This run uses the IHP SG13G2 PDK with a modified .lib file. The gates' delay, capacitance and power values were changed, so the results differ from those of the original IHP SG13G2. The other PDK files (.lef, .gds, wire RC) are unchanged.

==> src/rtl/demo_pkg.sv <==
// Shared types and constants for the demo pattern sequencer.
// Holds the step-to-mode table and the scheduler state types.
package demo_pkg;

  localparam int NUM_STEPS = 8;

  // Entry [n] is the pattern mode for step n (step 0 = 1 ... step 7 = 6).
  localparam logic [NUM_STEPS-1:0][3:0] MODE_TABLE = {
    4'd6, 4'd7, 4'd4, 4'd2,
    4'd5, 4'd3, 4'd4, 4'd1
  };

  typedef enum logic {
    RST_HOLD,
    RUN
  } seq_state_t;

  typedef struct packed {
    logic [1:0] variant;
    logic [2:0] step;
    logic [2:0] depth;
  } sched_t;

  function automatic logic [3:0] mode_of(input logic [2:0] step);
    return MODE_TABLE[step];
  endfunction

endpackage

==> src/rtl/demo_sequencer_frame_edge_det.sv <==
// Frame-start detector: active edge of vsync in either polarity.
// new_frame is combinational; frame_strobe is its registered copy.
module frame_edge_det (
  input  logic clk,
  input  logic rst,
  input  logic vsync,
  input  logic vsync_pol,
  output logic new_frame,
  output logic frame_strobe
);

  logic prev_vsync;

  assign new_frame = (vsync == vsync_pol) &&
                     (prev_vsync != vsync_pol);

  // Remember last vsync and emit a one-cycle strobe per frame start.
  always_ff @(posedge clk) begin
    if (rst) begin
      prev_vsync   <= 1'b0;
      frame_strobe <= 1'b0;
    end else begin
      prev_vsync   <= vsync;
      frame_strobe <= new_frame;
    end
  end

endmodule

==> src/rtl/demo_sequencer.sv <==
// Demo sequencer: steps the pattern project through a mode/depth
// schedule, pulsing the project reset on every step change.
module demo_sequencer
  import demo_pkg::*;
#(
  parameter int DEPTH_FRAMES = 60,
  parameter int RST_CYCLES   = 4
) (
  input  logic       clk,
  input  logic       rst,
  input  logic       vsync,
  input  logic       vsync_pol,
  input  logic       manual_en,
  input  logic [3:0] manual_mode,
  input  logic [2:0] manual_depth,
  input  logic       hold,
  input  logic       skip,
  output logic [3:0] mode_out,
  output logic [2:0] depth_out,
  output logic [1:0] variant_out,
  output logic [2:0] step_out,
  output logic       proj_rst_n,
  output logic       frame_strobe
);

  localparam int FW =
    (DEPTH_FRAMES > 1) ? $clog2(DEPTH_FRAMES) : 1;
  localparam int HW =
    (RST_CYCLES > 1) ? $clog2(RST_CYCLES) : 1;
  localparam logic [FW-1:0] F_LAST = FW'(DEPTH_FRAMES - 1);
  localparam logic [HW-1:0] H_LAST = HW'(RST_CYCLES - 1);

  seq_state_t    state, state_nx;
  logic [HW-1:0] hold_cnt, hold_nx;
  logic [FW-1:0] frame_cnt, frame_nx;
  sched_t        sch, sch_nx;

  logic new_frame;
  logic auto_run;
  logic ev_frame;
  logic bump_frame;
  logic bump_depth;
  logic bump_step;

  frame_edge_det u_edge (
    .clk          (clk),
    .rst          (rst),
    .vsync        (vsync),
    .vsync_pol    (vsync_pol),
    .new_frame    (new_frame),
    .frame_strobe (frame_strobe)
  );

  // Schedule events; skip pre-empts a coincident frame start.
  assign auto_run   = (state == RUN) && !manual_en && !hold;
  assign ev_frame   = auto_run && new_frame && !skip;
  assign bump_frame = ev_frame && (frame_cnt != F_LAST);
  assign bump_depth = ev_frame && (frame_cnt == F_LAST) &&
                      (sch.depth != 3'd7);
  assign bump_step  = (auto_run && skip) ||
                      (ev_frame && (frame_cnt == F_LAST) &&
                       (sch.depth == 3'd7));

  // State, hold counter and schedule registers.
  always_ff @(posedge clk) begin
    if (rst) begin
      state     <= RST_HOLD;
      hold_cnt  <= '0;
      frame_cnt <= '0;
      sch       <= '0;
    end else begin
      state     <= state_nx;
      hold_cnt  <= hold_nx;
      frame_cnt <= frame_nx;
      sch       <= sch_nx;
    end
  end

  // Next-state: reset-hold countdown, then frame/depth/step advance.
  always_comb begin
    state_nx = state;
    hold_nx  = hold_cnt;
    frame_nx = frame_cnt;
    sch_nx   = sch;
    if (state == RST_HOLD) begin
      if (hold_cnt == H_LAST) begin
        state_nx = RUN;
        hold_nx  = '0;
      end else begin
        hold_nx = hold_cnt + 1'b1;
      end
    end else begin
      unique case (1'b1)
        bump_frame: frame_nx = frame_cnt + 1'b1;
        bump_depth: begin
          frame_nx     = '0;
          sch_nx.depth = sch.depth + 3'd1;
        end
        bump_step: begin
          frame_nx     = '0;
          sch_nx.depth = '0;
          sch_nx.step  = sch.step + 3'd1;
          if (sch.step == 3'd7)
            sch_nx.variant = sch.variant + 2'd1;
          state_nx = RST_HOLD;
          hold_nx  = '0;
        end
        default: ;
      endcase
    end
  end

  // Registered outputs follow the next-state values.
  always_ff @(posedge clk) begin
    if (rst) begin
      mode_out    <= 4'b0001;
      depth_out   <= '0;
      variant_out <= '0;
      step_out    <= '0;
      proj_rst_n  <= 1'b0;
    end else begin
      mode_out    <= manual_en ? manual_mode
                               : mode_of(sch_nx.step);
      depth_out   <= manual_en ? manual_depth : sch_nx.depth;
      variant_out <= sch_nx.variant;
      step_out    <= sch_nx.step;
      proj_rst_n  <= (state_nx == RUN);
    end
  end

endmodule

==> config.mk <==
export PLATFORM = ihp-sg13g2
export DESIGN_NAME = demo_sequencer
export DESIGN_NICKNAME = d
export VERILOG_FILES = /design/src/rtl/demo_pkg.sv /design/src/rtl/demo_sequencer_frame_edge_det.sv /design/src/rtl/demo_sequencer.sv
export SDC_FILE = /design/constraint.sdc
export NUM_CORES = 1
export LEC_CHECK = 0
export ABC_AREA = 1
export ABC_CLOCK_PERIOD_IN_PS = 1750
export BUFFER_PORTS_ARGS = -buffer_cell sg13g2_buf_2
export CAP_MARGIN = 10
export CORE_MARGIN = 17
export CORE_UTILIZATION = 55
export DETAILED_ROUTE_END_ITERATION = 16
export GPL_ROUTABILITY_DRIVEN = 0
export HOLD_SLACK_MARGIN = 0.03
export LIB_FILES = /design/modified/sg13g2_stdcell_typ_1p20V_25C.lib
export PLACE_DENSITY_LB_ADDON = 0.08
export SLEW_MARGIN = 20
export SYNTH_ARGS = -nofsm -noshare
export SYNTH_HDL_FRONTEND = slang
export SYNTH_SLANG_ARGS = --single-unit
==> constraint.sdc <==
create_clock -name clk -period 1.75 [get_ports clk]
set_clock_uncertainty 0.2 [all_clocks]
set_input_delay 0.0875 -clock clk [delete_from_list [all_inputs] [get_ports clk]]
set_output_delay 0.0875 -clock clk [all_outputs]
set_load 0.05 [all_outputs]
==> ihp-sg13g2_excerpts/config.mk <==
# Excerpt of ihp-sg13g2/config.mk
# The design's config.mk overrides what is set with ?=.
export DONT_USE_CELLS += \
sg13g2_lgcp_1 \
sg13g2_sighold \
sg13g2_slgcp_1 \
sg13g2_dfrbp_2
export CORE_MARGIN ?= 17.5
export PLACE_DENSITY ?= 0.65
export MIN_ROUTING_LAYER    ?= Metal2
export MAX_ROUTING_LAYER    ?= Metal5
==> ihp-sg13g2_excerpts/tech.lef <==
# Excerpt of ihp-sg13g2/lef/sg13g2_tech.lef
LAYER Metal1
  TYPE ROUTING ;
  DIRECTION HORIZONTAL ;
  PITCH 0.42 ;
  WIDTH 0.16 ;
END Metal1
LAYER Metal2
  TYPE ROUTING ;
  DIRECTION VERTICAL ;
  PITCH 0.48 ;
  WIDTH 0.20 ;
END Metal2
LAYER Metal3
  TYPE ROUTING ;
  DIRECTION HORIZONTAL ;
  PITCH 0.42 ;
  WIDTH 0.20 ;
END Metal3
LAYER Metal4
  TYPE ROUTING ;
  DIRECTION VERTICAL ;
  PITCH 0.48 ;
  WIDTH 0.20 ;
END Metal4
LAYER Metal5
  TYPE ROUTING ;
  DIRECTION HORIZONTAL ;
  PITCH 0.42 ;
  WIDTH 0.20 ;
END Metal5
# Excerpt of ihp-sg13g2/lef/sg13g2_stdcell.lef
SITE CoreSite
  CLASS CORE ;
  SIZE 0.48 BY 3.78 ;
END CoreSite
==> ihp-sg13g2_excerpts/setRC.tcl <==
# Excerpt of ihp-sg13g2/setRC.tcl
# Resistance in kohm and capacitance in pF, per um of wire. Final timing uses extracted values instead.
set_layer_rc -layer Metal2 -resistance 2.53519E-03 -capacitance 1.69121E-04
set_layer_rc -layer Metal3 -resistance 1.54329E-03 -capacitance 1.82832E-04
set_layer_rc -layer Metal4 -resistance 6.31424E-04 -capacitance 1.66454E-04
set_layer_rc -layer Metal5 -resistance 6.84051E-04 -capacitance 8.57431E-05
set_wire_rc -signal -resistance 2.07259E-03 -capacitance 1.73072E-04
set_wire_rc -clock -resistance 2.48603E-03 -capacitance 1.44812E-04
==> ihp-sg13g2_excerpts/modified/cells.lib <==
/* modified .lib: these are not the original PDK's values */
/* An excerpt, not the whole library; the values are the modified ones that the flow read. Cells:
   for some kinds of gate, the type with the most instances after synthesis of the first run. It
   also covers part of the worst setup path after layout of the first run. Some of that path's arcs
   have their delay table, with only the index points near the path's slews and loads. Further
   tables are examples, with their first few index points only. Everything else is left out. */
/* /design/modified/sg13g2_stdcell_typ_1p20V_25C.lib (modified) */
library (sg13g2_stdcell_typ_1p20V_25C) {
  delay_model : table_lookup;
  capacitive_load_unit (1,pf);
  leakage_power_unit : "1pW";
  time_unit : "1ns";
  voltage_unit : "1V";
  nom_voltage : 1.2;
  power_lut_template (POWER_7x7ds1) {
    variable_1 : input_transition_time;
    variable_2 : total_output_net_capacitance;
  }
  lu_table_template (TIMING_DELAY_7x7ds1) {
    variable_1 : input_net_transition;
    variable_2 : total_output_net_capacitance;
  }
  power_lut_template (passive_POWER_7x1ds1) {
    variable_1 : input_transition_time;
  }
  cell (sg13g2_a21o_1) {
    area : 12.7008;
    cell_leakage_power : 131.386;
    pin (X) {
      direction : "output";
      function : "((A1*A2)+B1)";
      timing () {
        related_pin : "A1";
        timing_sense : positive_unate;
        timing_type : combinational;
        cell_rise (TIMING_DELAY_7x7ds1) {
          index_1 ("0.0186, 0.0966");
          index_2 ("0.001, 0.0234, 0.039");
          values ( \
            "0.100961, 0.189325, 0.244341", \
            "0.145804, 0.234324, 0.289314" \
          );
        }
      }
    }
    pin (A1) {
      direction : "input";
      capacitance : 0.00301651;
      rise_capacitance : 0.00300808;
      fall_capacitance : 0.00302496;
    }
    pin (A2) {
      direction : "input";
      capacitance : 0.00311615;
      rise_capacitance : 0.00316504;
      fall_capacitance : 0.00306724;
    }
    pin (B1) {
      direction : "input";
      capacitance : 0.00292111;
      rise_capacitance : 0.00299252;
      fall_capacitance : 0.00284971;
    }
  }
  cell (sg13g2_buf_1) {
    area : 7.2576;
    cell_leakage_power : 154.444;
    pin (X) {
      direction : "output";
      function : "A";
    }
    pin (A) {
      direction : "input";
      capacitance : 0.00244446;
      rise_capacitance : 0.00247615;
      fall_capacitance : 0.00241277;
    }
  }
  cell (sg13g2_buf_4) {
    area : 14.5152;
    pin (X) {
      direction : "output";
      function : "A";
      timing () {
        related_pin : "A";
        timing_sense : positive_unate;
        timing_type : combinational;
        cell_fall (TIMING_DELAY_7x7ds1) {
          index_1 ("0.0186, 0.0966, 0.174");
          index_2 ("0.001, 0.0936");
          values ( \
            "0.0718113, 0.145643", \
            "0.114822, 0.189813", \
            "0.143204, 0.220594" \
          );
        }
      }
    }
    pin (A) {
      direction : "input";
      capacitance : 0.00399832;
      rise_capacitance : 0.00416794;
      fall_capacitance : 0.00382872;
    }
  }
  cell (sg13g2_dfrbpq_1) {
    area : 48.9888;
    cell_leakage_power : 515.621;
    pin (Q) {
      direction : "output";
      function : "IQ";
      timing () {
        related_pin : "CLK";
        timing_sense : non_unate;
        timing_type : rising_edge;
        cell_rise (TIMING_DELAY_7x7ds1) {
          index_1 ("0.0186, 0.0966");
          index_2 ("0.001, 0.0234, 0.039");
          values ( \
            "0.135991, 0.192754, 0.230439", \
            "0.168678, 0.225941, 0.263727" \
          );
        }
      }
    }
    pin (CLK) {
      direction : "input";
      capacitance : 0.00360058;
      rise_capacitance : 0.00386016;
      fall_capacitance : 0.00329775;
      internal_power () {
        rise_power (passive_POWER_7x1ds1) {
          index_1 ("0.0186, 0.0966, 0.174");
          values ( \
            "0.0157969, 0.0152445, 0.0152823" \
          );
        }
      }
    }
    pin (D) {
      direction : "input";
      capacitance : 0.00184551;
      rise_capacitance : 0.00183239;
      fall_capacitance : 0.00185864;
    }
    pin (RESET_B) {
      direction : "input";
      capacitance : 0.00661266;
      rise_capacitance : 0.00662557;
      fall_capacitance : 0.00660189;
    }
    ff (IQ,IQN) {
      clear : "RESET_B'";
      clocked_on : "CLK";
      next_state : "D";
    }
  }
  cell (sg13g2_dlygate4sd3_1) {
    area : 16.3296;
    pin (X) {
      direction : "output";
      function : "A";
      timing () {
        related_pin : "A";
        timing_sense : positive_unate;
        timing_type : combinational;
        cell_fall (TIMING_DELAY_7x7ds1) {
          index_1 ("0.0186, 0.0966");
          index_2 ("0.001, 0.0234");
          values ( \
            "0.41277, 0.50261", \
            "0.462386, 0.552199" \
          );
        }
      }
    }
    pin (A) {
      direction : "input";
      capacitance : 0.00162189;
      rise_capacitance : 0.00160181;
      fall_capacitance : 0.00164198;
    }
  }
  cell (sg13g2_inv_1) {
    area : 5.4432;
    cell_leakage_power : 69.9336;
    pin (Y) {
      direction : "output";
      function : "!(A)";
      timing () {
        related_pin : "A";
        timing_sense : negative_unate;
        timing_type : combinational;
        cell_rise (TIMING_DELAY_7x7ds1) {
          index_1 ("0.0186, 0.0966");
          index_2 ("0.001, 0.0234, 0.039");
          values ( \
            "0.0172743, 0.0713134, 0.107635", \
            "0.0334601, 0.106998, 0.144767" \
          );
        }
      }
      internal_power () {
        related_pin : "A";
        rise_power (POWER_7x7ds1) {
          index_1 ("0.0186, 0.0966, 0.174");
          index_2 ("0.001, 0.0234, 0.039");
          values ( \
            "0.0013969, 0.00179633, 0.00179084", \
            "0.00139649, 0.00157398, 0.00164451", \
            "0.00156529, 0.00152274, 0.00156534" \
          );
        }
      }
    }
    pin (A) {
      direction : "input";
      capacitance : 0.00384238;
      rise_capacitance : 0.00391173;
      fall_capacitance : 0.00377305;
    }
  }
  cell (sg13g2_inv_4) {
    area : 10.8864;
    pin (Y) {
      direction : "output";
      function : "!(A)";
      timing () {
        related_pin : "A";
        timing_sense : negative_unate;
        timing_type : combinational;
        cell_rise (TIMING_DELAY_7x7ds1) {
          index_1 ("0.0186, 0.0966");
          index_2 ("0.001, 0.0936, 0.156");
          values ( \
            "0.0140364, 0.0709041, 0.107365", \
            "0.0260954, 0.106532, 0.144404" \
          );
        }
      }
    }
    pin (A) {
      direction : "input";
      capacitance : 0.0150363;
      rise_capacitance : 0.0153059;
      fall_capacitance : 0.0147665;
    }
  }
  cell (sg13g2_nand2_1) {
    area : 7.2576;
    cell_leakage_power : 130.805;
    pin (Y) {
      direction : "output";
      function : "!(A*B)";
      timing () {
        related_pin : "A";
        timing_sense : negative_unate;
        timing_type : combinational;
        cell_rise (TIMING_DELAY_7x7ds1) {
          index_1 ("0.174, 0.3294");
          index_2 ("0.001, 0.0234");
          values ( \
            "0.049845, 0.150243", \
            "0.0619481, 0.19843" \
          );
        }
        cell_fall (TIMING_DELAY_7x7ds1) {
          index_1 ("0.0186, 0.0966");
          index_2 ("0.001, 0.0234, 0.039, 0.0648");
          values ( \
            "0.0277374, 0.114211, 0.172852, 0.26968", \
            "0.0486967, 0.152351, 0.211763, 0.308737" \
          );
        }
      }
      internal_power () {
        related_pin : "B";
        rise_power (POWER_7x7ds1) {
          index_1 ("0.0186, 0.0966, 0.174");
          index_2 ("0.001, 0.0234");
          values ( \
            "0.00195651, 0.00210449", \
            "0.0018035, 0.00196796", \
            "0.00192019, 0.0019061" \
          );
        }
      }
    }
    pin (A) {
      direction : "input";
      capacitance : 0.0034054;
      rise_capacitance : 0.00345462;
      fall_capacitance : 0.00335618;
    }
    pin (B) {
      direction : "input";
      capacitance : 0.00351418;
      rise_capacitance : 0.00365332;
      fall_capacitance : 0.00337504;
    }
  }
  cell (sg13g2_nand2b_1) {
    area : 9.072;
    pin (Y) {
      direction : "output";
      function : "!(!A_N*B)";
      timing () {
        related_pin : "B";
        timing_sense : negative_unate;
        timing_type : combinational;
        cell_fall (TIMING_DELAY_7x7ds1) {
          index_1 ("0.0186, 0.0966");
          index_2 ("0.001, 0.0234");
          values ( \
            "0.034827, 0.121906", \
            "0.0562756, 0.154529" \
          );
        }
      }
    }
    pin (A_N) {
      direction : "input";
      capacitance : 0.00264577;
      rise_capacitance : 0.00268108;
      fall_capacitance : 0.00261047;
    }
    pin (B) {
      direction : "input";
      capacitance : 0.00356994;
      rise_capacitance : 0.00370958;
      fall_capacitance : 0.00343031;
    }
  }
  cell (sg13g2_nor2_1) {
    area : 7.2576;
    cell_leakage_power : 86.2404;
    pin (Y) {
      direction : "output";
      function : "!(A+B)";
      timing () {
        related_pin : "A";
        timing_sense : negative_unate;
        timing_type : combinational;
        cell_rise (TIMING_DELAY_7x7ds1) {
          index_1 ("0.0186, 0.0966, 0.174");
          index_2 ("0.001, 0.0234, 0.039");
          values ( \
            "0.0541128, 0.223063, 0.338878", \
            "0.0846377, 0.263212, 0.379416", \
            "0.101224, 0.298243, 0.41593" \
          );
        }
      }
    }
    pin (A) {
      direction : "input";
      capacitance : 0.00322312;
      rise_capacitance : 0.00319291;
      fall_capacitance : 0.00325333;
    }
    pin (B) {
      direction : "input";
      capacitance : 0.0030942;
      rise_capacitance : 0.00317234;
      fall_capacitance : 0.00301606;
    }
  }
  cell (sg13g2_o21ai_1) {
    area : 9.072;
    cell_leakage_power : 173.497;
    pin (Y) {
      direction : "output";
      function : "!((A1+A2)*B1)";
      timing () {
        related_pin : "A1";
        timing_sense : negative_unate;
        timing_type : combinational;
        cell_rise (TIMING_DELAY_7x7ds1) {
          index_1 ("0.0186, 0.0966");
          index_2 ("0.001, 0.0234, 0.039");
          values ( \
            "0.0735256, 0.24599, 0.364082", \
            "0.104883, 0.281635, 0.400039" \
          );
        }
      }
    }
    pin (A1) {
      direction : "input";
      capacitance : 0.00428187;
      rise_capacitance : 0.00439951;
      fall_capacitance : 0.00416423;
    }
    pin (A2) {
      direction : "input";
      capacitance : 0.00424256;
      rise_capacitance : 0.00447998;
      fall_capacitance : 0.00400515;
    }
    pin (B1) {
      direction : "input";
      capacitance : 0.00407623;
      rise_capacitance : 0.00419052;
      fall_capacitance : 0.00396194;
    }
  }
  cell (sg13g2_or2_1) {
    area : 9.072;
    cell_leakage_power : 162.002;
    pin (X) {
      direction : "output";
      function : "(A+B)";
      timing () {
        related_pin : "A";
        timing_sense : positive_unate;
        timing_type : combinational;
        cell_rise (TIMING_DELAY_7x7ds1) {
          index_1 ("0.0186, 0.0966");
          index_2 ("0.001, 0.0234");
          values ( \
            "0.059185, 0.128458", \
            "0.0982069, 0.168029" \
          );
        }
      }
    }
    pin (A) {
      direction : "input";
      capacitance : 0.00367844;
      rise_capacitance : 0.00366436;
      fall_capacitance : 0.0036925;
    }
    pin (B) {
      direction : "input";
      capacitance : 0.00342271;
      rise_capacitance : 0.00349995;
      fall_capacitance : 0.00334545;
    }
  }
  cell (sg13g2_tiehi) {
    area : 7.2576;
    cell_leakage_power : 90.0025;
    pin (L_HI) {
      direction : "output";
      function : "1";
    }
  }
  cell (sg13g2_xnor2_1) {
    area : 14.5152;
    cell_leakage_power : 336.947;
    pin (Y) {
      direction : "output";
      function : "!(A^B)";
      timing () {
        related_pin : "A";
        timing_sense : non_unate;
        timing_type : combinational;
        cell_rise (TIMING_DELAY_7x7ds1) {
          index_1 ("0.0186, 0.0966");
          index_2 ("0.001, 0.0234");
          values ( \
            "0.0467806, 0.160317", \
            "0.0704665, 0.187981" \
          );
        }
      }
    }
    pin (A) {
      direction : "input";
      capacitance : 0.0069148;
      rise_capacitance : 0.00695563;
      fall_capacitance : 0.00687398;
    }
    pin (B) {
      direction : "input";
      capacitance : 0.00625862;
      rise_capacitance : 0.00628482;
      fall_capacitance : 0.00623242;
    }
  }
}
# results with the modified .lib
# The excerpt's cells in the synthesized netlist of the first run
synth_cells_by_type:
  columns: ["cell_type", "n", "total_area_um2"]
  rows:
  - ["nand2_1", 52, 377.4]
  - ["inv_1", 49, 266.7]
  - ["dfrbpq_1", 26, 1273.7]
  - ["nand2b_1", 8, 72.6]
  - ["o21ai_1", 7, 63.5]
  - ["buf_1", 5, 36.3]
  - ["xnor2_1", 3, 43.5]
  - ["a21o_1", 2, 25.4]
  - ["inv_4", 1, 10.9]
  - ["or2_1", 1, 9.1]
  - ["nor2_1", 1, 7.3]
  - ["tiehi", 1, 7.3]
  - ["other types (9)", 36, 362.9]
  - ["all cells", 192, 2556.5]

# Worst setup path after layout of the first run, arc by arc
# Loads are pin plus wire capacitance. Wire resistance can move a delay away from a plain table lookup.
layout_launch:
  path_type: "input-to-reg"
  input_arrival_ns: 0.0875
layout_path_arcs:
  columns: ["cell_type", "pins", "edge_in_out", "wire_delay_in_ns", "in_slew_ns", "output_load_pF", "arc_delay_ns", "t_out_ns"]
  rows:
  - ["dlygate4sd3_1", "A -> X", "fall -> fall", 0.0000, 0.0000, 0.0069, 0.4246, 0.5122]
  - ["buf_4", "A -> X", "fall -> fall", 0.0001, 0.0548, 0.0383, 0.1214, 0.6336]
  - ["inv_4", "A -> Y", "fall -> rise", 0.0008, 0.0500, 0.0156, 0.0292, 0.6637]
  - ["nand3b_1", "B -> Y", "rise -> fall", 0.0002, 0.0235, 0.0079, 0.0919, 0.7558]
  - ["inv_2", "A -> Y", "fall -> rise", 0.0000, 0.0838, 0.0196, 0.0562, 0.8120]
  - ["nand2_1", "A -> Y", "rise -> fall", 0.0002, 0.0474, 0.0240, 0.1303, 0.9424]
  - ["nand2_2", "B -> Y", "fall -> rise", 0.0001, 0.1323, 0.0330, 0.1109, 1.0534]
  - ["nand4_1", "C -> Y", "rise -> fall", 0.0002, 0.0897, 0.0176, 0.2185, 1.2721]
  - ["nand2_1", "A -> Y", "fall -> rise", 0.0001, 0.2044, 0.0082, 0.0870, 1.3592]
  - ["nand2_1", "B -> Y", "rise -> fall", 0.0000, 0.0683, 0.0043, 0.0602, 1.4195]
  - ["inv_1", "A -> Y", "fall -> rise", 0.0000, 0.0465, 0.0084, 0.0430, 1.4626]
  - ["nand2_1", "A -> Y", "rise -> fall", 0.0000, 0.0381, 0.0087, 0.0642, 1.5268]
  - ["nand2b_2", "B -> Y", "fall -> rise", 0.0001, 0.0625, 0.0047, 0.0340, 1.5609]
  - ["nand2b_1", "B -> Y", "rise -> fall", 0.0000, 0.0260, 0.0060, 0.0565, 1.6174]
  - ["inv_1", "A -> Y", "fall -> rise", 0.0000, 0.0444, 0.0024, 0.0263, 1.6438]
layout_path_end:
  arrival_ns: 1.6438
  t_required_ns: 1.7237
  setup_slack_ns: 0.0799

# results with the modified .lib
==> impl_metrics.ini, run 1 <==
[timing]
rsz0062_at_grt = false
drv_fanout = 0
fin_crit_sh_pct = 95.4
setup_viol = 0
fin_tns_setup_ns = 0
hold_viol = 0
fmax_mhz = 599
slew_headroom_pct = 91.9
finalCriticalPeriod_ns = 1.67
worst-slew-pin-transition_ns = 0.204
slew_violations = 0

[synth]
synth_xor_area_share_pct = 2.84
post_synth_num_cell_types = 21
avgSynthCellArea_um2 = 13.3
synth-simple-area-share_pct = 30.0
yosys_warnings = 1
yosysMostFrequentCell = nand2_1
synth.largest_area_cell = dfrbpq_1
syn_inst = 192
ys_ff_latch = 26
synthMuxAreaShare_pct = 0
synthesis.area_mm2 = 0.00256
dominantRegCellSynth = dfrbpq_1
synth_seq_area_share_pct = 49.8
yosys.area.top_type_share_pct = 49.8
synth_compound_area_share_pct = 4.19
synth_comb_area_leader = simple AND/OR/NAND/NOR gates
ys_top_cells_by_area = dfrbpq_1 50%, nand2_1 15%, inv_1 10%, nand3_1 7.1%, nand2b_1 2.8%
ys_top_cells_by_count = 52 x nand2_1, 49 x inv_1, 26 x dfrbpq_1

[cts]
cts_max_level = 2
clkLatencyLatePin_ns = 0.26
clockBufferDepth = 2
clockRootBuffer = buf_2
path_clk_slew_ns = 0.10
cts_buffers = 5
cts_tree = done
cts.sinks = 26

[final_layout]
syn_to_final_growth_pct = 32.2
drive_gt1_share_pct = 14.7
diodes = 0
stdcell_count = 272
nets = 286
n_fill_cell = 190

[pwr]
max-vdd-ir-drop_uv = 8610
finalPower_mw = 1.55
power.leakage_nw = 117
p_per_area_mw_per_mm2 = 459

[setup_path]
worstRegToRegCells = 12
reg2reg_slack_ns = 0.24
crit_top_cell = nand2_1
timing.critical_path.to_type = flop
start_kind = input port
cp_cell_sequence = dlygate4sd3_1 -> buf_4 -> inv_4 -> nand3b_1 -> inv_2 -> nand2_1 -> nand2_2 -> nand4_1 -> nand2_1 -> nand2_1 -> inv_1 -> nand2_1 -> nand2b_2 -> nand2b_1 -> inv_1
critPathSlowestCell = dlygate4sd3_1
endpoint = mode_out[2]
cp_max_fo = 6
critPathRequiredTime_ns = 1.72
critPathMaxStageDelay_ns = 0.42
crit_type = in2reg
crit_path_start = manual_en
rr_startpoint = proj_rst_n
arrival_ns = 1.64
r2r_end = mode_out[2]

[min_path]
hp-start = frame_cnt[2]
hold_class = reg2reg

[place]
numPortBuffers = 27
dpl.cell_count = 240
hpwl_mm = 3.41

[floorplan]
ios = 28
fp.dieArea_mm2 = 0.0104
initial_core_util_pct = 58.8
tapCellCount = 0
die_w_um = 102
rows = 17
coreArea_mm2 = 0.00435
fp.dieH_um = 102

[routing]
ant_nets = 0
routed_wl_mm = 4.68
via_per_inst = 4.76
routedWlPerCell_um = 17.2
remaining_drc_errors = 0
vias = 1295
drt_iter0_drc = 119
drtPass1Iterations = 4

[outcome]
status = finished clean

[grt]
overflow = 0
grt_pass1_vias = 1288
grt_max_degree = 9
antenna_found_initial = 0
grt_pass1_wl_mm = 7.64
grtUsageTotal_pct = 6.67

[run]
cap_violations = 0
## sequential cells by signal (all words and copies together), names as in the netlist
register,cells
depth_out,3
frame_cnt,6
hold_cnt,2
mode_out,4
proj_rst_n,1
sch,3
step_out,3
u_edge.frame_strobe,1
u_edge.prev_vsync,1
variant_out,2
## how the worst min path moves through the flow
| stage | to | cells past startpoint | slack, ns |
|---|---|---|---|
| 3_5_place_dp | mode_out[3] | 3 | 0.04 |
| 3_3_place_gp | mode_out[3] | 3 | 0.04 |
| 2_1_floorplan | sch[0] | 1 | -0.04 |
| 4_1_cts | frame_cnt[2] | 2 | 0.12 |
| 5_1_grt | frame_cnt[2] | 2 | 0.14 |
| 6_report | frame_cnt[2] | 2 | 0.11 |
## cells by family (layout without fill, tap and decap cells)
| kind of cell | count (synthesis) | after routing |
|---|---|---|
| other | 1 | 26 |
| AO/OA/AOI/OAI | 11 | 11 |
| XOR/XNOR | 5 | 5 |
| flip-flops | 26 | 26 |
| AND/OR/NAND/NOR | 92 | 92 |
| buffers and inverters | 57 | 112 |
## placed cells by master (no fill, tap or decap)
cell,netlist,final
nand2_1,52,52
inv_1,49,51
buf_2,1,31
dfrbpq_1,26,26
tiehi,1,26
nand3_1,20,20
dlygate4sd3_1,0,20
nand2b_1,8,8
o21ai_1,7,7
buf_1,5,7
nand4_1,4,4
nand2_2,3,3
xnor2_1,3,3
xor2_1,2,2
nand2b_2,2,2
a21o_1,2,2
a21oi_1,2,2
inv_4,1,1
nand3b_1,1,1
inv_2,1,1
nor2_2,0,1
or2_1,1,1
buf_4,0,1
## layout make-up
type                    instances  area (µm²)  area share (%)
tie cells                      26         189            5.58
repair buffers                 54         628            18.6
multi-input cells             108         949            28.1
clock buffers                   5        45.4            1.34
inverters                      51         285            8.43
clock inverters                 2        10.9           0.322
flip-flops and latches         26        1270            37.7
## report_power, final
group / internal [mW] / switching [mW]
clock network: 0.0951 / 0.144
registers: 1.16 / 0.00664
logic: 0.0789 / 0.0670
## stage by stage
| step | worst slack, ns | area [µm²] | util, % | hold slack [ns] |
|---|---|---|---|---|
| final | 0.0799 | 3380 | 77.7 | 0.110 |
| after detailed placement | 0.159 | 2950 | 67.9 | 0.0435 |
| after global routing | 0.0127 | 3380 | 77.7 | 0.139 |
| after CTS | 0.0198 | 3330 | 76.7 | 0.116 |
| after global placement | 0.246 | 2950 | 67.9 | 0.0399 |
| after floorplan | 0.213 | 2740 | - | -0.0434 |
## routing by layer
layer	track usage (%)	up-vias	routed length, µm
Metal1	-	716	-
Metal4	0	0	171
Metal2	18.7	543	2680
Metal5	0	-	0
Metal3	9.32	36	1820
## critical path, delay by kind of cell
kind | cells | cell delay (ns)
buf+inv | 6 | 0.70
simple gates | 9 | 0.85
## timing repair
item                                   4_1_cts  5_1_grt
setup endpoints to repair                    0        6
endpoints found under the hold margin       18        0
setup buffers                                0        5
gates resized for setup                      0        2
hold buffers                                20        0
Note: power is estimated with default switching activity, not from simulation.
==> run 2, diff against run 1 <==
- CORE_MARGIN: 17 -> 25
# results with the modified .lib
==> run 2 against run 1 <==
Core utilization is 0.75 points lower. Global-route usage is 1.7 points lower. First-iteration DRC count is 43% lower. Register-to-register slack hardly changed. Fmax is 2.7% lower. Via count is 0.85% lower. Final area is 0.97% lower. Die area is 34% higher. Critical path type unchanged. Critical endpoint is now mode_out[0]. Largest power group unchanged.
==> impl_metrics.ini, run 2 (synthesis results as in run 1) <==
[outcome]
status = finished clean

[floorplan]
tapCellCount = 0
ios = 28
fp.dieH_um = 118
initial_core_util_pct = 58.8
fp.dieArea_mm2 = 0.0140
coreArea_mm2 = 0.00435
die_w_um = 118
rows = 17

[final_layout]
final_cell_mix = 51 x inv_1, 51 x nand2_1, 32 x buf_2
stdcell_count = 269
drive_gt1_share_pct = 15.2
syn_to_final_growth_pct = 30.9
top_register = frame_cnt
largest_register_ff_count = 6
post-route-util_pct = 77.0
reg_top3 = frame_cnt x6, mode_out x4
diodes = 0
nets = 283
fin_area_mm2 = 0.00335

[setup_path]
arrival_ns = 1.68
crit_top_cell = nand3_1
critPathSlowestCell = dlygate4sd3_1
worstRegToRegCells = 11
crit_type = in2reg
cp_cell_sequence = dlygate4sd3_1 -> buf_2 -> inv_4 -> nand3b_1 -> inv_2 -> nand3_1 -> inv_1 -> nand3_1 -> nand2_2 -> nand3_1 -> xnor2_1 -> nand2_1 -> nand2b_2 -> nand2_2
cp_max_fo = 6
start_kind = input port
critPathRequiredTime_ns = 1.71
critPathMaxStageDelay_ns = 0.41
timing.critical_path.to_type = flop

[cts]
clockRootBuffer = buf_2
cts_buffers = 5
cts_tree = done
path_clk_slew_ns = 0.10
clockBufferDepth = 2
cts_max_level = 2
cts.sinks = 26
clkLatencyLatePin_ns = 0.25

[run]
cap_violations = 0

[grt]
grtUsageTotal_pct = 5.01
antenna_found_initial = 0
grt_pass1_wl_mm = 7.79
grt_pass1_vias = 1266
overflow = 0
grt_max_degree = 9

[place]
place_area_mm2 = 0.00295
hpwl_mm = 3.57
numPortBuffers = 27
dpl.cell_count = 240

[pwr]
finalPower_mw = 1.55
swShare_pct = 13.9
max-vdd-ir-drop_uv = 3470
p_clk_share_pct = 15.4
seq_power_share_pct = 75.4
p_comb_share_pct = 9.2
p_int_mw = 1.33
p_switching_uw = 216
power.leakage_nw = 118
p_per_area_mw_per_mm2 = 462

[min_path]
holdPathStages = 3
hold_class = reg2reg

[timing]
setup_viol = 0
fin_crit_sh_pct = 98.1
drv_fanout = 0
slew_violations = 0
worst-slew-pin-transition_ns = 0.224
timing.hold.ws_ns = 0.130
hold_viol = 0
finalCriticalPeriod_ns = 1.72
slew_headroom_pct = 91.1
fmax_mhz = 583

[routing]
routedWlPerCell_um = 18.2
ant_nets = 0
routed_wl_mm = 4.91
vias = 1284
via_per_inst = 4.77
drtPass1Iterations = 4
remaining_drc_errors = 0
drt_iter0_drc = 68
-- run 2: cell count changes in the layout (fill, tap and decap cells not counted), sizes merged --
cell / delta
dlygate4sd3: -1
buf: -2
-- run 2: area by class of cell --
cell class / count / area [µm²]
clock buffer: 5 / 45.4
clock inverter: 2 / 10.9
fill: 195 / 1000
inverter: 51 / 285
multi-input combinational: 108 / 953
sequential: 26 / 1270
tie: 26 / 189
timing repair buffer: 51 / 591
-- run 2: through the flow --
step           setup slack [ns]  TNS, ns
2_1_floorplan             0.213        0
3_3_place_gp              0.245        0
3_5_place_dp              0.184        0
4_1_cts                  0.0199        0
5_1_grt                 -0.0178  -0.0297
6_report                 0.0338        0
-- run 2: power by group through the flow --
stage                     logic, mW  registers (mW)  clock network [mW]
after floorplan              0.0461            1.21                   0
after global placement       0.0980            1.20                   0
after detailed placement      0.101            1.20                   0
after CTS                     0.140            1.16               0.242
after global routing          0.154            1.16               0.270
final                         0.143            1.16               0.238
-- run 2: worst paths after layout --
| path | start | end | slack (ns) |
|---|---|---|---|
| worst max register to register | frame_cnt[0] | mode_out[0] | 0.23 |
| worst max-delay path | manual_en | mode_out[0] | 0.03 |
| worst min-delay path | frame_cnt[5] | frame_cnt[5] | 0.13 |
| worst min register to register | frame_cnt[5] | frame_cnt[5] | 0.13 |
-- run 2: layer usage --
layer | wire length [µm] | track usage, %
Metal4 | 202 | 0.235
Metal3 | 1860 | 6.55
Metal2 | 2840 | 14.2
Metal5 | 0 | 0
-- run 2: timing repair --
action	in CTS	in global routing
hold buffers	19	0
endpoints found under the hold margin	18	0
gates resized for setup	0	2
setup endpoints to repair	0	6
setup buffers	0	3
-- run 2: worst max-delay path: cells and delay by family --
family | cells | cell delay [ns]
simple gates | 8 | 0.72
buf+inv | 5 | 0.71
xor+xnor | 1 | 0.15
==> run 3, diff against run 2 <==
- ABC_AREA: 1 -> not set
- MAX_ROUTING_LAYER: not set -> Metal4
# results with the modified .lib
==> run 3 against run 2 <==
Combinational power fell by 15%. Largest power group unchanged. Die area is 0.13% higher. Fmax about the same. First-iteration DRC count rose to 2.9 times the previous value. Global-route usage rose by 1.9 points. Final cell count is 13% lower. Critical path type is now reg2reg. Register-to-register slack worse by 0.19 ns. Final area shrank 2.9%. Clock power barely moved. Largest cell class unchanged. Hold slack worse by 0.065 ns.
==> impl_metrics.ini, run 3 <==
[cts]
cts_tree = done
clockRootBuffer = buf_2
cts.sinks = 26
clkLatencyLatePin_ns = 0.26
path_clk_slew_ns = 0.10
clockBufferDepth = 2
cts_max_level = 2
cts_buffers = 5

[synth]
dominantRegCellSynth = dfrbpq_1
yosys.area.top_type_share_pct = 49.7
ys_top_cells_by_count = 26 x dfrbpq_1, 19 x nor2_1, 13 x inv_1, 13 x o21ai_1, 12 x a21oi_1
synthesis.area_mm2 = 0.00256
yosysMostFrequentCell = dfrbpq_1
syn_inst = 163
synth_seq_area_share_pct = 49.7
post_synth_num_cell_types = 28
yosys_warnings = 1
ys_top_cells_by_area = dfrbpq_1 50%, nor2_1 5.4%, o21ai_1 4.6%, xnor2_1 4.5%, a21oi_1 4.2%
synth.largest_area_cell = dfrbpq_1
ys_ff_latch = 26
avgSynthCellArea_um2 = 15.7

[pwr]
power.leakage_nw = 121
finalPower_mw = 1.52
p_per_area_mw_per_mm2 = 468
max-vdd-ir-drop_uv = 2490

[final_layout]
reg_top3 = frame_cnt x6, mode_out x4
largest_register_ff_count = 6
top_register = frame_cnt
layout_commonest_cell = buf_2
n_fill_cell = 188
nets = 248
diodes = 0
drive_gt1_share_pct = 17.5
syn_to_final_growth_pct = 26.8
final_cell_mix = 34 x buf_2, 26 x dfrbpq_1, 26 x tiehi

[place]
hpwl_mm = 3.73
numPortBuffers = 27

[routing]
dr_wl_metal3_mm = 1.96
remaining_drc_errors = 0
via_per_inst = 5.62
route.metal4.wl_um = 180
drt-metal2-wl_mm = 2.81
routed_wl_mm = 4.95
drt_iter0_drc = 194
ant_nets = 0
vias = 1316
routedWlPerCell_um = 21.2
drtPass1Iterations = 4

[setup_path]
cp_max_fo = 6
timing.critical_path.to_type = flop
crit_type = reg2reg
critPathRequiredTime_ns = 1.72
start_kind = flop
arrival_ns = 1.68

[timing]
fin_tns_setup_ns = 0
fmax_mhz = 583
fin_crit_sh_pct = 98.0
worst-slew-pin-transition_ns = 0.408
setup_viol = 0
hold_viol = 0
rsz0062_at_grt = true
slew_violations = 0
slew_headroom_pct = 83.7
drv_fanout = 0
finalCriticalPeriod_ns = 1.71

[grt]
grtUsageTotal_pct = 6.95
overflow = 0
antenna_found_initial = 0
grt_pass1_wl_mm = 7.75
grt_pass1_vias = 1268
grt_max_degree = 9

[floorplan]
initial_core_util_pct = 58.9
rows = 17
die_w_um = 118
ios = 28
fp.dieArea_mm2 = 0.0140
tapCellCount = 0
coreArea_mm2 = 0.00435
fp.dieH_um = 118

[outcome]
status = finished clean

[min_path]
hold_class = in2reg

[run]
cap_violations = 0
==> run 3: cell count changes in the layout (fill, tap and decap cells not counted), moves of 4 or more <==
cell,delta
nand2_1,-43
inv_1,-36
a21oi_1,+10
o21ai_1,+6
dlygate4sd3_1,-9
buf_1,+4
nor3_1,+8
nand3_1,-12
nor2_1,+19
a221oi_1,+4
xnor2_1,+5
==> run 3: layout make-up <==
cell class	instances	area [µm²]	share of cell area, %
inverter	13	70.8	2.18
timing repair buffer	50	521	16.0
clock buffer	5	45.4	1.40
sequential	26	1270	39.2
multi-input combinational	112	1140	35.1
tie	26	189	5.81
clock inverter	2	10.9	0.335
==> run 3: power by group <==
group	total (mW)	internal, mW	switching, mW
sequential	1.16	1.16	0.00684
clock	0.236	0.0951	0.141
combinational	0.122	0.0583	0.0638
total	1.52	1.31	0.211
==> run 3: path summary, 6_finish.rpt <==
check / start / endpoint / slack, ns / cells past startpoint
max: u_edge.prev_vsync / frame_cnt[5] / 0.04 / 7
max reg2reg: u_edge.prev_vsync / frame_cnt[5] / 0.04 / 7
min: skip / sch[2] / 0.07 / 5
min reg2reg: frame_cnt[5] / frame_cnt[5] / 0.11 / 2
==> run 3: kinds of logic (layout without fill, tap and decap cells) <==
group | count (synthesis) | after routing | share of synthesized area (%)
AND/OR/NAND/NOR | 69 | 69 | 24.6
other | 1 | 26 | 0.283
buffers and inverters | 24 | 70 | 6.23
multiplexers | 2 | 2 | 1.42
XOR/XNOR | 9 | 9 | 5.10
flip-flops | 26 | 26 | 49.7
AO/OA/AOI/OAI | 32 | 32 | 12.6
==> run 3: metrics by stage <==
stage	instances	utilization [%]	setup WS, ns	hold WS (ns)	instance area, µm²
finish	234	74.7	0.0354	0.0651	3250
global route	234	74.7	-0.0573	0.0450	3250
CTS	230	73.5	0.0197	0.0397	3200
detailed placement	212	68.0	0.0387	0.0379	2960
global placement	212	68.0	0.139	0.0358	2960
floorplan	188	-	0.121	-0.0398	2740
==> run 3: timing repair <==
item	4_1_cts	5_1_grt
hold buffers	11	0
setup buffers	0	4
setup endpoints to repair	0	13
gates resized for setup	0	4
hold endpoints to repair	16	0
==> run 3: critical path: stages, from the launching register on <==
cell      delay (ns)
dfrbpq_1        0.19
nand2b_1        0.06
o21ai_1         0.28
buf_2           0.21
o21ai_1         0.20
nor4_1          0.29
xnor2_1         0.13
nor2_1          0.06
==> run 3: routing by layer <==
| layer | vias to the layer above | track usage (%) | part of all wire, % |
|---|---|---|---|
| Metal1 | 691 | - | - |
| Metal3 | 46 | 7.07 | 40 |
| Metal5 | - | - | 0 |
| Metal4 | 0 | 0 | 3.6 |
| Metal2 | 579 | 13.8 | 57 |
